==> config.mk <==
export PLATFORM = asap7
export DESIGN_NAME = cu_buff_reader
export DESIGN_NICKNAME = d
export VERILOG_FILES = /design/src/rtl/cu_pkg.sv /design/src/rtl/tx_byte_hs.sv /design/src/rtl/cu_buff_reader.sv
export SDC_FILE = /design/constraint.sdc
export NUM_CORES = 1
export LEC_CHECK = 0
export ABC_AREA = 1
export BUFFER_PORTS_ARGS = -buffer_cell BUFx4_ASAP7_75t_R
export CORE_MARGIN = 1.2
export CORE_UTILIZATION = 40
export CORNER = WC
export DETAILED_ROUTE_END_ITERATION = 10
export GPL_ROUTABILITY_DRIVEN = 0
export SETUP_SLACK_MARGIN = 20.0
export SYNTH_ARGS = -nofsm -noshare
export SYNTH_HDL_FRONTEND = slang
export SYNTH_SLANG_ARGS = --single-unit
==> constraint.sdc <==
# times in ps, capacitances in fF
create_clock -name i_clk -period 540 [get_ports i_clk]
set_input_delay 108 -clock i_clk [delete_from_list [all_inputs] [get_ports i_clk]]
set_output_delay 108 -clock i_clk [all_outputs]
set_load 2 [all_outputs]
==> src/rtl/cu_pkg.sv <==
// Shared definitions for the ping-pong buffer reader: RAM geometry, sync byte and
// the reader FSM state encoding.
package cu_pkg;

    localparam int unsigned HALF_DEPTH = 256;
    localparam int unsigned OFF_W      = $clog2(HALF_DEPTH);
    localparam int unsigned ADDR_W     = OFF_W + 1;
    localparam int unsigned DATA_W     = 16;
    localparam logic [7:0]  HDR_BYTE   = 8'hA5;

    typedef enum logic [3:0] {
        StIdle   = 4'd0,
        StHdr    = 4'd1,
        StWaitH  = 4'd2,
        StRd     = 4'd3,
        StRdW    = 4'd4,
        StSndHi  = 4'd5,
        StWaitHi = 4'd6,
        StSndLo  = 4'd7,
        StWaitLo = 4'd8,
        StNext   = 4'd9,
        StDone   = 4'd10
    } state_e;

endpackage

==> src/rtl/tx_byte_hs.sv <==
// One-byte UART handshake: issues tx_start when the UART is free, holds the byte,
// and reports completion once tx_busy has been seen high and then low again.
module tx_byte_hs (
    input  logic       i_clk,
    input  logic       i_reset,
    input  logic       i_send,
    input  logic [7:0] i_data,
    input  logic       i_tx_busy,
    output logic [7:0] o_tx_data,
    output logic       o_tx_start,
    output logic       o_byte_done
);

    logic [7:0] r_data;
    logic       r_pending;
    logic       r_saw_busy;
    logic       w_start;

    // A request stalls while the UART is still busy with an earlier byte.
    assign w_start = i_send & ~i_tx_busy & ~r_pending;

    always_ff @(posedge i_clk) begin
        if (!i_reset) begin
            r_data     <= 8'h00;
            r_pending  <= 1'b0;
            r_saw_busy <= 1'b0;
        end else if (w_start) begin
            r_data     <= i_data;
            r_pending  <= 1'b1;
            r_saw_busy <= 1'b0;
        end else if (r_pending) begin
            if (i_tx_busy) begin
                r_saw_busy <= 1'b1;
            end else if (r_saw_busy) begin
                r_pending <= 1'b0;
            end
        end
    end

    assign o_tx_start  = w_start;
    assign o_tx_data   = w_start ? i_data : r_data;
    assign o_byte_done = r_pending & r_saw_busy & ~i_tx_busy;

endmodule

==> src/rtl/cu_buff_reader.sv <==
// Streams each completed half of the ping-pong sample RAM to the UART as a sync
// byte followed by every word MSB first; one further request can be queued.
module cu_buff_reader #(
    parameter int unsigned ADDR_W   = cu_pkg::ADDR_W,
    parameter int unsigned DATA_W   = cu_pkg::DATA_W,
    parameter logic [7:0]  HDR_BYTE = cu_pkg::HDR_BYTE
) (
    input  logic              i_clk,
    input  logic              i_reset,
    input  logic              i_write_done,
    input  logic              i_wr_half,
    input  logic [DATA_W-1:0] i_rd_data,
    input  logic              i_tx_busy,
    output logic              o_rd_en,
    output logic [ADDR_W-1:0] o_rd_addr,
    output logic [7:0]        o_tx_data,
    output logic              o_tx_start,
    output logic              o_busy,
    output logic              o_overrun,
    output logic              o_half_sent
);

    import cu_pkg::*;

    localparam int unsigned OFF_BITS = ADDR_W - 1;

    state_e              r_state;
    logic                r_q_valid;
    logic                r_q_half;
    logic                r_overrun;
    logic                r_half;
    logic [OFF_BITS-1:0] r_offset;
    logic [DATA_W-1:0]   r_word;
    logic                r_rd_en;
    logic [ADDR_W-1:0]   r_rd_addr;
    logic                r_busy;
    logic                r_half_sent;

    logic                w_consume;
    logic                w_send;
    logic [7:0]          w_byte;
    logic                w_tx_start;
    logic                w_byte_done;
    logic [OFF_BITS-1:0] w_off_next;

    assign w_consume  = (r_state == StIdle) && r_q_valid;
    assign w_off_next = r_offset + {{(OFF_BITS-1){1'b0}}, 1'b1};

    // A request arriving while one is already waiting is dropped; the older one wins.
    always_ff @(posedge i_clk) begin
        if (!i_reset) begin
            r_q_valid <= 1'b0;
            r_q_half  <= 1'b0;
            r_overrun <= 1'b0;
        end else if (i_write_done) begin
            if (r_q_valid && !w_consume) begin
                r_overrun <= 1'b1;
            end else begin
                r_q_valid <= 1'b1;
                r_q_half  <= ~i_wr_half;
            end
        end else if (w_consume) begin
            r_q_valid <= 1'b0;
        end
    end

    always_comb begin
        w_send = 1'b0;
        w_byte = r_word[7:0];
        case (r_state)
            StHdr: begin
                w_send = 1'b1;
                w_byte = HDR_BYTE;
            end
            StSndHi: begin
                w_send = 1'b1;
                w_byte = r_word[DATA_W-1 -: 8];
            end
            StSndLo: begin
                w_send = 1'b1;
                w_byte = r_word[7:0];
            end
            default: ;
        endcase
    end

    tx_byte_hs u_tx_byte_hs (
        .i_clk       (i_clk),
        .i_reset     (i_reset),
        .i_send      (w_send),
        .i_data      (w_byte),
        .i_tx_busy   (i_tx_busy),
        .o_tx_data   (o_tx_data),
        .o_tx_start  (w_tx_start),
        .o_byte_done (w_byte_done)
    );

    // Outputs are set on the transition into the state they belong to.
    always_ff @(posedge i_clk) begin
        if (!i_reset) begin
            r_state     <= StIdle;
            r_half      <= 1'b0;
            r_offset    <= '0;
            r_word      <= '0;
            r_rd_en     <= 1'b0;
            r_rd_addr   <= '0;
            r_busy      <= 1'b0;
            r_half_sent <= 1'b0;
        end else begin
            r_rd_en     <= 1'b0;
            r_half_sent <= 1'b0;
            case (r_state)
                StIdle: begin
                    if (r_q_valid) begin
                        r_half   <= r_q_half;
                        r_offset <= '0;
                        r_busy   <= 1'b1;
                        r_state  <= StHdr;
                    end
                end
                StHdr: begin
                    if (w_tx_start) r_state <= StWaitH;
                end
                StWaitH: begin
                    if (w_byte_done) begin
                        r_rd_en   <= 1'b1;
                        r_rd_addr <= {r_half, r_offset};
                        r_state   <= StRd;
                    end
                end
                StRd: begin
                    r_state <= StRdW;
                end
                StRdW: begin
                    r_word  <= i_rd_data;
                    r_state <= StSndHi;
                end
                StSndHi: begin
                    if (w_tx_start) r_state <= StWaitHi;
                end
                StWaitHi: begin
                    if (w_byte_done) r_state <= StSndLo;
                end
                StSndLo: begin
                    if (w_tx_start) r_state <= StWaitLo;
                end
                StWaitLo: begin
                    if (w_byte_done) r_state <= StNext;
                end
                StNext: begin
                    if (r_offset == '1) begin
                        r_half_sent <= 1'b1;
                        r_state     <= StDone;
                    end else begin
                        r_offset  <= w_off_next;
                        r_rd_en   <= 1'b1;
                        r_rd_addr <= {r_half, w_off_next};
                        r_state   <= StRd;
                    end
                end
                StDone: begin
                    r_busy  <= 1'b0;
                    r_state <= StIdle;
                end
                default: begin
                    r_busy  <= 1'b0;
                    r_state <= StIdle;
                end
            endcase
        end
    end

    assign o_rd_en     = r_rd_en;
    assign o_rd_addr   = r_rd_addr;
    assign o_tx_start  = w_tx_start;
    assign o_busy      = r_busy;
    assign o_overrun   = r_overrun;
    assign o_half_sent = r_half_sent;

endmodule

* Word level (Yosys, flattened, before mapping) *
Cells that the tools add are included.

cells by class
  order comparisons = 0
  add/sub/neg operators = 1
  $mul = 0
  bitwise gates (word level) = 10
  eq/ne operators = 19
  mux-type cells = 31
  div/mod/pow operators = 0
  shifts and indexed selects = 0
  reductions and logical operators = 20

operator list
  operator                                                count
  case mux 4 bit (10 select lines)                        1
  2-to-1 mux 4 bit                                        8
  case mux 8 bit (2 select lines)                         2
  2-to-1 mux 8 bit                                        3
  2-to-1 mux 9 bit                                        2
  case mux 9 bit (2 select lines)                         1
  == test 4 x 3 -> 1 bit (second input constant)          4
  AND reduction 2 bit                                     7
  2-to-1 mux 1 bit                                        12
  inequality test 2 x 1 -> 1 bit (second input constant)  6
  OR reduction 9 bit                                      1
  adder 8 x 1 -> 8 bit (second input constant)            1
  == test 4 x 2 -> 1 bit (second input constant)          2
  == test 4 bit (second input constant)                   2
  == test 8 bit (second input constant)                   1
  AND reduction 7 bit                                     1
  inequality test 2 bit (second input constant)           3
  NOT 1 bit                                               6
  AND reduction 3 bit                                     2
  nonzero test 2 bit                                      3
  AND 1 bit                                               4
  == test 4 x 1 -> 1 bit (second input constant)          1
  logical NOT 4 bit                                       1
  case mux 1 bit (2 select lines)                         2
  other kinds (4)                                         5

storage, ports and cells
  memory bits (read-only) = 0
  word-level logic and storage cells = 95
  bits in writable memories = 0
  bits in latches = 0
  output and inout port bits = 22
  bits of input ports = 21
  memories = 0
  bits in registers = 54

* Logic depth before layout (Yosys ltp) *
Gate-level depths: netlist of the first run.

  word-level depth = 7
  gate-level depth with buffers = 9
  mapped depth without buffers = 8

* Hierarchy *
From an unflattened synthesis of the first run, not the netlist that was laid out.

unflattened totals
  cell total of the unflattened synthesis = 382
  area total of the unflattened synthesis = 48.493 µm²

modules (own cells, without submodules)
  module          instances  seq. area each (µm²)  cells an instance  area each (µm²)
  cu_buff_reader  1          12.830                318                40.008
  tx_byte_hs      1          2.916                 64                 8.486

* Worst setup path after synthesis of the first run *
OpenSTA, ideal clock, no wires.

  kind = reg2out
  start = register r_state[1]
  end = output o_tx_data[1]
  required time = 432.0 ps
  arrival time = 392.2 ps
  path buffers = 2
  setup slack = 39.8 ps
  stages on the path, launching flop included = 10
  cell sequence = DFFHQNx1 -> INVx6 -> NOR2x2 -> NAND2x2 -> OAI21x1 -> AND2x4 -> BUFx12f -> BUFx12f -> NAND2x2 -> NAND2x1

on the way
  cells in the longest elaborated chain, start to end = 6
  elaborated cells on any way between the ends = 9
  those cells by class = eq/ne: 3; mux: 3; bitwise: 2; reduce/logical: 1

ends and longest elaborated chain
  item                                                                     line                   source
  start: declaration                                                       cu_buff_reader.sv:27   state_e r_state;
  start signal: assignment                                                 cu_buff_reader.sv:101  r_state <= StIdle;
  start signal: assignment                                                 cu_buff_reader.sv:118  r_state <= StHdr;
  start signal: assignment                                                 cu_buff_reader.sv:122  if (w_tx_start) r_state <= StWaitH;
  == test 4 x 3 -> 1 bit / == test 4 x 1 -> 1 bit (equally long branches)  cu_buff_reader.sv:70   case (r_state)
  OR reduction 3 bit (no line) (*)                                         n/a
  2-to-1 mux 1 bit (*)                                                     cu_buff_reader.sv:70
  AND 1 bit (*) (2 in a row)                                               tx_byte_hs.sv:20       assign w_start = i_send & ~i_tx_busy & ~r_pending;
  via o_tx_start                                                           cu_buff_reader.sv:17   output logic o_tx_start,
  2-to-1 mux 8 bit (*)                                                     tx_byte_hs.sv:41       assign o_tx_data = w_start ? i_data : r_data;
  end: declaration                                                         cu_buff_reader.sv:16   output logic [7:0] o_tx_data,

Mark *: on every way through the listed nets, which the timed path passes. The rest lies on a longest branch.

* Final worst setup path of the first run *
  start = register r_state[1]
  end = output o_tx_data[6]

on the way
  cells in the longest elaborated chain, start to end = 6
  elaborated cells on any way between the ends = 9
  those cells by class = eq/ne: 3; mux: 3; bitwise: 2; reduce/logical: 1

ends and longest elaborated chain
  item                                                                     line
  == test 4 x 3 -> 1 bit / == test 4 x 1 -> 1 bit (equally long branches)  cu_buff_reader.sv:70
  OR reduction 3 bit (no line)                                             n/a
  2-to-1 mux 1 bit                                                         cu_buff_reader.sv:70
  AND 1 bit (2 in a row)                                                   tx_byte_hs.sv:20
  2-to-1 mux 8 bit (*)                                                     tx_byte_hs.sv:41

Every way passes the cells marked *; elsewhere a longest branch is shown, timed or not.

==> summary.txt, run 1 <==
STA
  • Unrepaired setup endpoints after global routing: true
  • Slew @ Worst Pin: 177 ps
  • Clock period minus worst slack: 575 ps
  • Clock Skews: 10.9 ps
  • Total negative slack: -286 ps
  • Hold slack final: 46.0 ps
  • Worst setup margin: -34.7 ps
  • Crit share post-route: 1.06
  • Max Slew Vio Count: 0
  • Final Setup Violations: 9
  • Fmax: 1740 MHz
  • Hold Vio Cnt, Final: 0
  • Slew margin rel.: 0.448

Detailed routing
  • Highest routed layer: M5
  • Via total after detailed routing: 3078
  • Routed wl M4: 44 um
  • Wl on M2: 358 um
  • Total Wirelength: 817 um
  • DRC: 0
  • Post-DRT Antenna Nets: 0
  • DR vias/cell: 6.11
  • Drt wl/cell: 1.62 um
  • Drt pass-1 iters: 2
  • DR iter-0 viols: 34
  • Routed wl M3: 394 um

Clocking
  • Cts bufs inserted: 5
  • Maximum clock insertion buffer count: 2
  • Clock latency on the worst-skew pair: 93 ps
  • # clock sinks: 54
  • H-tree depth: 2
  • CTS root buf: BUFx2
  • CTS tree: done
  • CTS clk-pin slew, worst paths: 82 ps
  • Hold_buf cts: 0

Critical path
  • Worst Path Required: 432 ps
  • Crit. End Element: primary output
  • CP Class: flop to primary output
  • CP Max Fanout: 5
  • Setup crit start kind: flop
  • Worst EP arrival: 467 ps

Placed design
  • DP Wirelength: 563 um
  • I/O Buffers: 42
  • Post-Place Cells: 466

Finish
  • Commonest cells after routing, fill and taps aside: DFFHQNx1 (53), INVx1 (44), NOR2x1 (40)
  • Util after Layout: 0.505
  • Synthesis-to-finish area growth: 20.2%
  • Layout cell share with drive strength beyond 1: 0.383
  • Most common cell after layout, fill and taps aside: DFFHQNx1
  • Fin nets: 448
  • Antenna cell count: 0
  • Post-route insts no fill: 504

Synth
  • Mapped Avg Cell Area: 0.122 sq um
  • Seq/Total Area, Yosys: 0.345
  • Seq cells post-synth: 54
  • Syn Nets: 395
  • Synthesized area: 45.6 sq um
  • Yosys warnings: 1
  • Cells after synthesis: 374
  • Netlist cell types: 28

Pwr
  • Worst vdd ir: 2910 uV
  • Leak Pwr: 787 nW
  • Pwr Total: 330 uW
  • Power Density: 6020 nW/um^2

Job
  • Max cap viols: 0

Floorplan
  • Die height: 13.1 um
  • CORE AREA: 109 sq um
  • Initial core utilization: 0.420
  • # rows: 38
  • Die extent in x: 13.1 um
  • Top Ports: 43
  • Die Footprint: 171 sq um

Run status
  • Violations in the final reports: negative setup slack
  • Outcome: complete, but fails checks

Min path
  • Hold Crit Class: input pin to flop

Global route
  • First-pass GRT wire length: 1370 um
  • Grt total ovfl: 0
  • Pin count of the biggest net entering global routing: 31
  • Vias in the first global route: 2867
  • Tot GR Track Use: 0.0613
-- timing repair --
action                                  CTS  global route
resized for setup                        32            12
pin swaps                                 7             4
endpoints found under the setup margin    9            18
setup buffers                            14            13
cloned                                    3             0
-- flip-flops by register name, indices dropped and copies added, names as in the netlist --
name / cells
o_overrun: 1
u_tx_byte_hs.r_pending: 1
o_rd_addr: 9
u_tx_byte_hs.r_data: 8
r_offset: 8
r_word: 16
o_busy: 1
r_q_valid: 1
r_half: 1
r_state: 4
r_q_half: 1
o_half_sent: 1
o_rd_en: 1
u_tx_byte_hs.r_saw_busy: 1
-- worst max-delay path, cell delays in order, from the launching register on --
cell and delay, ps:
DFFHQNx1 126, INVx6 26, NOR2x2 23, NAND2x2 21
OAI21x1 35, AND2x6 58, NOR2x2 19, INVx2 15
NAND2x1 19, BUFx6f 29
-- Yosys cell counts --
master	count	area, sq um
BUFx3	4	0.350
OAI21x1	18	2.10
BUFx12f	2	0.525
BUFx2	26	1.90
AOI22x1	5	0.729
NAND2x1	38	3.32
AOI21x1	30	3.50
OA21x2	9	0.919
NOR3x1	3	0.481
BUFx4f	1	0.117
NOR2x2	2	0.292
AND2x4	1	0.146
AO22x1	4	0.525
NAND2x2	12	1.75
AO21x1	6	0.525
OR3x1	17	1.49
AND2x2	6	0.525
NAND3x1	4	0.642
NOR2x1	50	4.37
AND3x1	3	0.262
DFFHQNx1	54	15.7
AOI211x1	2	0.350
INVx1	55	2.41
XOR2x2	2	0.321
OA211x2	17	1.98
INVx6	1	0.117
INVx3	1	0.0729
BUFx6f	1	0.146
-- final cells by class --
cell class / count / area [sq um]
Timing Repair Buffer: 77 / 7.44
Sequential cell: 54 / 15.8
Inverter: 57 / 2.76
Clock buffer: 6 / 0.802
Tap cell: 76 / 2.22
Clock inverter: 2 / 0.423
Fill cell: 596 / 53.8
Multi-Input combinational cell: 232 / 25.4
-- per-stage QoR --
step	worst slack, ps	instance area [sq um]
after global placement	22.1	49.7
final	-34.7	54.8
after detailed placement	12.0	49.7
after CTS	-39.0	53.3
after floorplan	39.8	45.6
after global routing	-56.9	54.8
-- per-layer routing --
layer / GRT usage / vias up
M4: 0.0175 / 29
M6: 0 / 0
M2: 0.150 / 1661
M3: 0.116 / 103
M5: 0.0147 / 0
M7: 0 / -
M1: - / 1285
-- final timing paths --
path | start | end | slack [ps] | depth (start not counted)
worst max-delay path | r_state[1]$_SDFFE_PN0P_ | o_tx_data[6] | -35 | 9
worst min-delay path | i_wr_half | r_q_half$_SDFFE_PN0P_ | 46 | 3
worst max register to register | r_state[1]$_SDFFE_PN0P_ | o_rd_addr[8]$_SDFFE_PN0P_ | 42 | 11
worst min register to register | r_half$_SDFFE_PN0P_ | r_half$_SDFFE_PN0P_ | 75 | 1
-- where the power goes --
group,switching [mW],internal (mW)
sequential,0.00627,0.111
combinational,0.0921,0.0622
clock,0.0330,0.0245
total,0.131,0.198
-- kinds of logic after synthesis --
| family | share of synthesized area |
|---|---|
| AND/OR/NAND/NOR | 0.291 |
| buffers and inverters | 0.123 |
| AO/OA/AOI/OAI | 0.233 |
| flip-flops | 0.345 |
| XOR/XNOR | 0.00703 |
Note: power is estimated with default switching activity, not from simulation.
==> run 2, diff against run 1 <==
--- a/config.mk
+++ b/config.mk
@@ -12,7 +12,6 @@
 export CORNER = WC
 export DETAILED_ROUTE_END_ITERATION = 10
 export GPL_ROUTABILITY_DRIVEN = 0
-export SETUP_SLACK_MARGIN = 20.0
 export SYNTH_ARGS = -nofsm -noshare
 export SYNTH_HDL_FRONTEND = slang
 export SYNTH_SLANG_ARGS = --single-unit
==> summary.txt, run 2 (synthesis gave the netlist of run 1 again) <==
STA
  • Final Setup Violations: 8 (-1)
  • Unrepaired setup endpoints after global routing: true
  • Slew margin rel.: 0.439 (-0.00873)
  • Clock period minus worst slack: 578 ps (+2.79 ps)
  • Hold Vio Cnt, Final: 0 (unchanged)
  • Clock Skews: 10.6 ps (-0.268 ps)
  • Fmax: 1730 MHz (-0.48%)
  • Worst setup margin: -37.5 ps (-2.79 ps)
  • Hold slack final: 45.8 ps (-0.143 ps)
  • Max Slew Vio Count: 0 (unchanged)
  • Crit share post-route: 1.07 (+0.00516)
  • Slew @ Worst Pin: 180 ps (+2.79 ps)

Floorplan
  • # rows: 38 (unchanged)
  • Die Footprint: 171 sq um (unchanged)
  • Initial core utilization: 0.420 (unchanged)
  • CORE AREA: 109 sq um (unchanged)
  • Top Ports: 43 (unchanged)
  • Die extent in x: 13.1 um (unchanged)
  • Die height: 13.1 um (unchanged)

Pwr
  • Sequential share of power: 0.356 (about the same)
  • Worst vdd ir: 2910 uV (+0.17%)
  • Pwr Total: 331 uW (+0.18%)
  • Leak Pwr: 788 nW (+0.17%)
  • Comb power frac: 0.470 (about the same)
  • Net Sw Power: 132 uW (+0.25%)
  • Cell internal pwr: 198 uW (+0.14%)
  • Power Density: 6030 nW/um^2 (+0.13%)
  • Clock share of power: 0.175 (about the same)
  • Sw Share: 0.398 (about the same)

Critical path
  • Setup crit start kind: flop
  • Worst path slowest cell: DFFHQNx1
  • Buf/Inv on CP: 3 (unchanged)
  • CP Max Fanout: 5 (unchanged)
  • Worst Path Required: 432 ps (about the same)
  • Crit path top cell by count: NOR2x2
  • Critical path's largest stage delay: 125 ps (about the same)
  • Worst reg2reg path endpoint: r_offset[2]$_SDFFE_PN0P_
  • R2r worst-path depth: 10 (-1)
  • Critical R2R Launch: r_state[3]$_SDFFE_PN0P_
  • Critical path cell sequence: INVx6 > NOR2x2 > NAND2x2 > OAI21x1 > AND2x6 > NOR2x2 > INVx2 > NAND2x1 > BUFx6f
  • Worst EP arrival: 470 ps (+3 ps)
  • Reg2reg setup slack: 27 ps (-15 ps)
  • Delay-heaviest family, CP: simple AND/OR/NAND/NOR gates
  • CP Class: flop to primary output
  • Crit. End Element: primary output

Placed design
  • Placement Setup Slack: 12.0 ps (unchanged)
  • Post-Place Cells: 466 (unchanged)
  • DP Wirelength: 563 um (unchanged)
  • I/O Buffers: 42 (unchanged)

Finish
  • Commonest cells after routing, fill and taps aside: DFFHQNx1 (53), INVx1 (45), NOR2x1 (40)
  • Util after Layout: 0.505 (about the same)
  • Layout cell share with drive strength beyond 1: 0.381 (-0.00234)
  • Synthesis-to-finish area growth: 20.3% (about the same)
  • Antenna cell count: 0 (unchanged)
  • Most common cell after layout, fill and taps aside: DFFHQNx1
  • Post-route insts no fill: 504 (unchanged)
  • Fin nets: 448 (unchanged)
  • Fillers: 593 (-0.50%)
  • Most flops, register: r_word
  • Max reg flops: 16 (unchanged)

Clocking
  • Cts bufs inserted: 5 (unchanged)
  • CTS tree: done
  • CTS clk-pin slew, worst paths: 82 ps (about the same)
  • H-tree depth: 2 (unchanged)
  • Clock latency on the worst-skew pair: 93 ps (about the same)
  • CTS root buf: BUFx2
  • Maximum clock insertion buffer count: 2 (unchanged)
  • Hold_buf cts: 0 (unchanged)
  • # clock sinks: 54 (unchanged)

Detailed routing
  • Drt pass-1 iters: 2 (unchanged)
  • Drt wl/cell: 1.63 um (+0.37%)
  • Via total after detailed routing: 3092 (+0.45%)
  • DR vias/cell: 6.13 (+0.45%)
  • DR iter-0 viols: 35 (+2.9%)
  • Post-DRT Antenna Nets: 0 (unchanged)
  • DRC: 0 (unchanged)
  • Total Wirelength: 820 um (+0.37%)

Job
  • Max cap viols: 0 (unchanged)

Min path
  • Hold path depth: 3 (unchanged)
  • Hold Crit Class: input pin to flop
  • Hold Path Sink: r_q_half$_SDFFE_PN0P_
  • Min-delay src: i_wr_half

Global route
  • Pin count of the biggest net entering global routing: 31 (unchanged)
  • Grt total ovfl: 0 (unchanged)
  • Vias in the first global route: 2871 (+0.14%)
  • Global route hottest layer: M2
  • M3 usage: 0.117 (+0.000543)
  • M2 Use GR: 0.150 (-0.000429)
  • Tot GR Track Use: 0.0614 (about the same)
  • First-pass GRT wire length: 1370 um (about the same)
  • GRT M4 Usage: 0.0175 (unchanged)

Run status
  • Outcome: complete, but fails checks
  • Violations in the final reports: negative setup slack
run 2: layout make-up:
cell class / instances / area (sq um) / share of cell area
multi-input combinational: 232 / 25.4 / 0.464
sequential: 54 / 15.8 / 0.287
timing repair buffer: 77 / 7.48 / 0.136
inverter: 57 / 2.74 / 0.0500
tap: 76 / 2.22 / 0.0404
clock buffer: 6 / 0.802 / 0.0146
clock inverter: 2 / 0.423 / 0.00771
run 2: power groups by stage:
stage	sequential, mW	combinational, mW	clock, mW
global placement	0.122	0.124	0
CTS	0.117	0.145	0.0587
detailed placement	0.122	0.125	0
floorplan	0.122	0.107	0
global route	0.118	0.163	0.0611
finish	0.118	0.155	0.0577
run 2: worst max path at each step:
stage / slack (ps) / cells after the start / endpoint / from
floorplan: 40 / 9 / o_tx_data[1] / r_state[1]$_SDFFE_PN0P_
global placement: 22 / 9 / o_tx_data[5] / r_state[1]$_SDFFE_PN0P_
detailed placement: 12 / 9 / o_tx_data[6] / r_state[1]$_SDFFE_PN0P_
CTS: -39 / 9 / o_tx_data[6] / r_state[1]$_SDFFE_PN0P_
global route: -59 / 9 / o_tx_data[4] / r_state[1]$_SDFFE_PN0P_
finish: -38 / 9 / o_tx_data[4] / r_state[1]$_SDFFE_PN0P_
run 2: through the flow:
stage	area (sq um)	TNS [ps]
global route	54.9	-454
CTS	53.3	-298
detailed placement	49.7	0
global placement	49.7	0
floorplan	45.6	0
finish	54.9	-275
run 2: worst register-to-register path: cells and delay by family (launching register included):
| family | cells | stage delay [ps] |
|---|---|---|
| AOI/OAI and AO/OA | 2 | 97 |
| buffers and inverters | 4 | 158 |
| DFF | 1 | 118 |
| and+or+nand+nor | 4 | 147 |
run 2: per-layer routing:
| layer | vias to the layer above | routed length, um |
|---|---|---|
| M1 | 1285 | - |
| M3 | 100 | 402 |
| M7 | - | 0 |
| M5 | 0 | 21 |
| M6 | 0 | 0 |
| M2 | 1678 | 355 |
| M4 | 29 | 41 |
run 2: timing repair:
| item | CTS | global route |
|---|---|---|
| pin swaps | 5 | 4 |
| cloned | 3 | 0 |
| setup buffers | 14 | 13 |
| resized for setup | 30 | 14 |
| setup endpoints to repair | 9 | 10 |
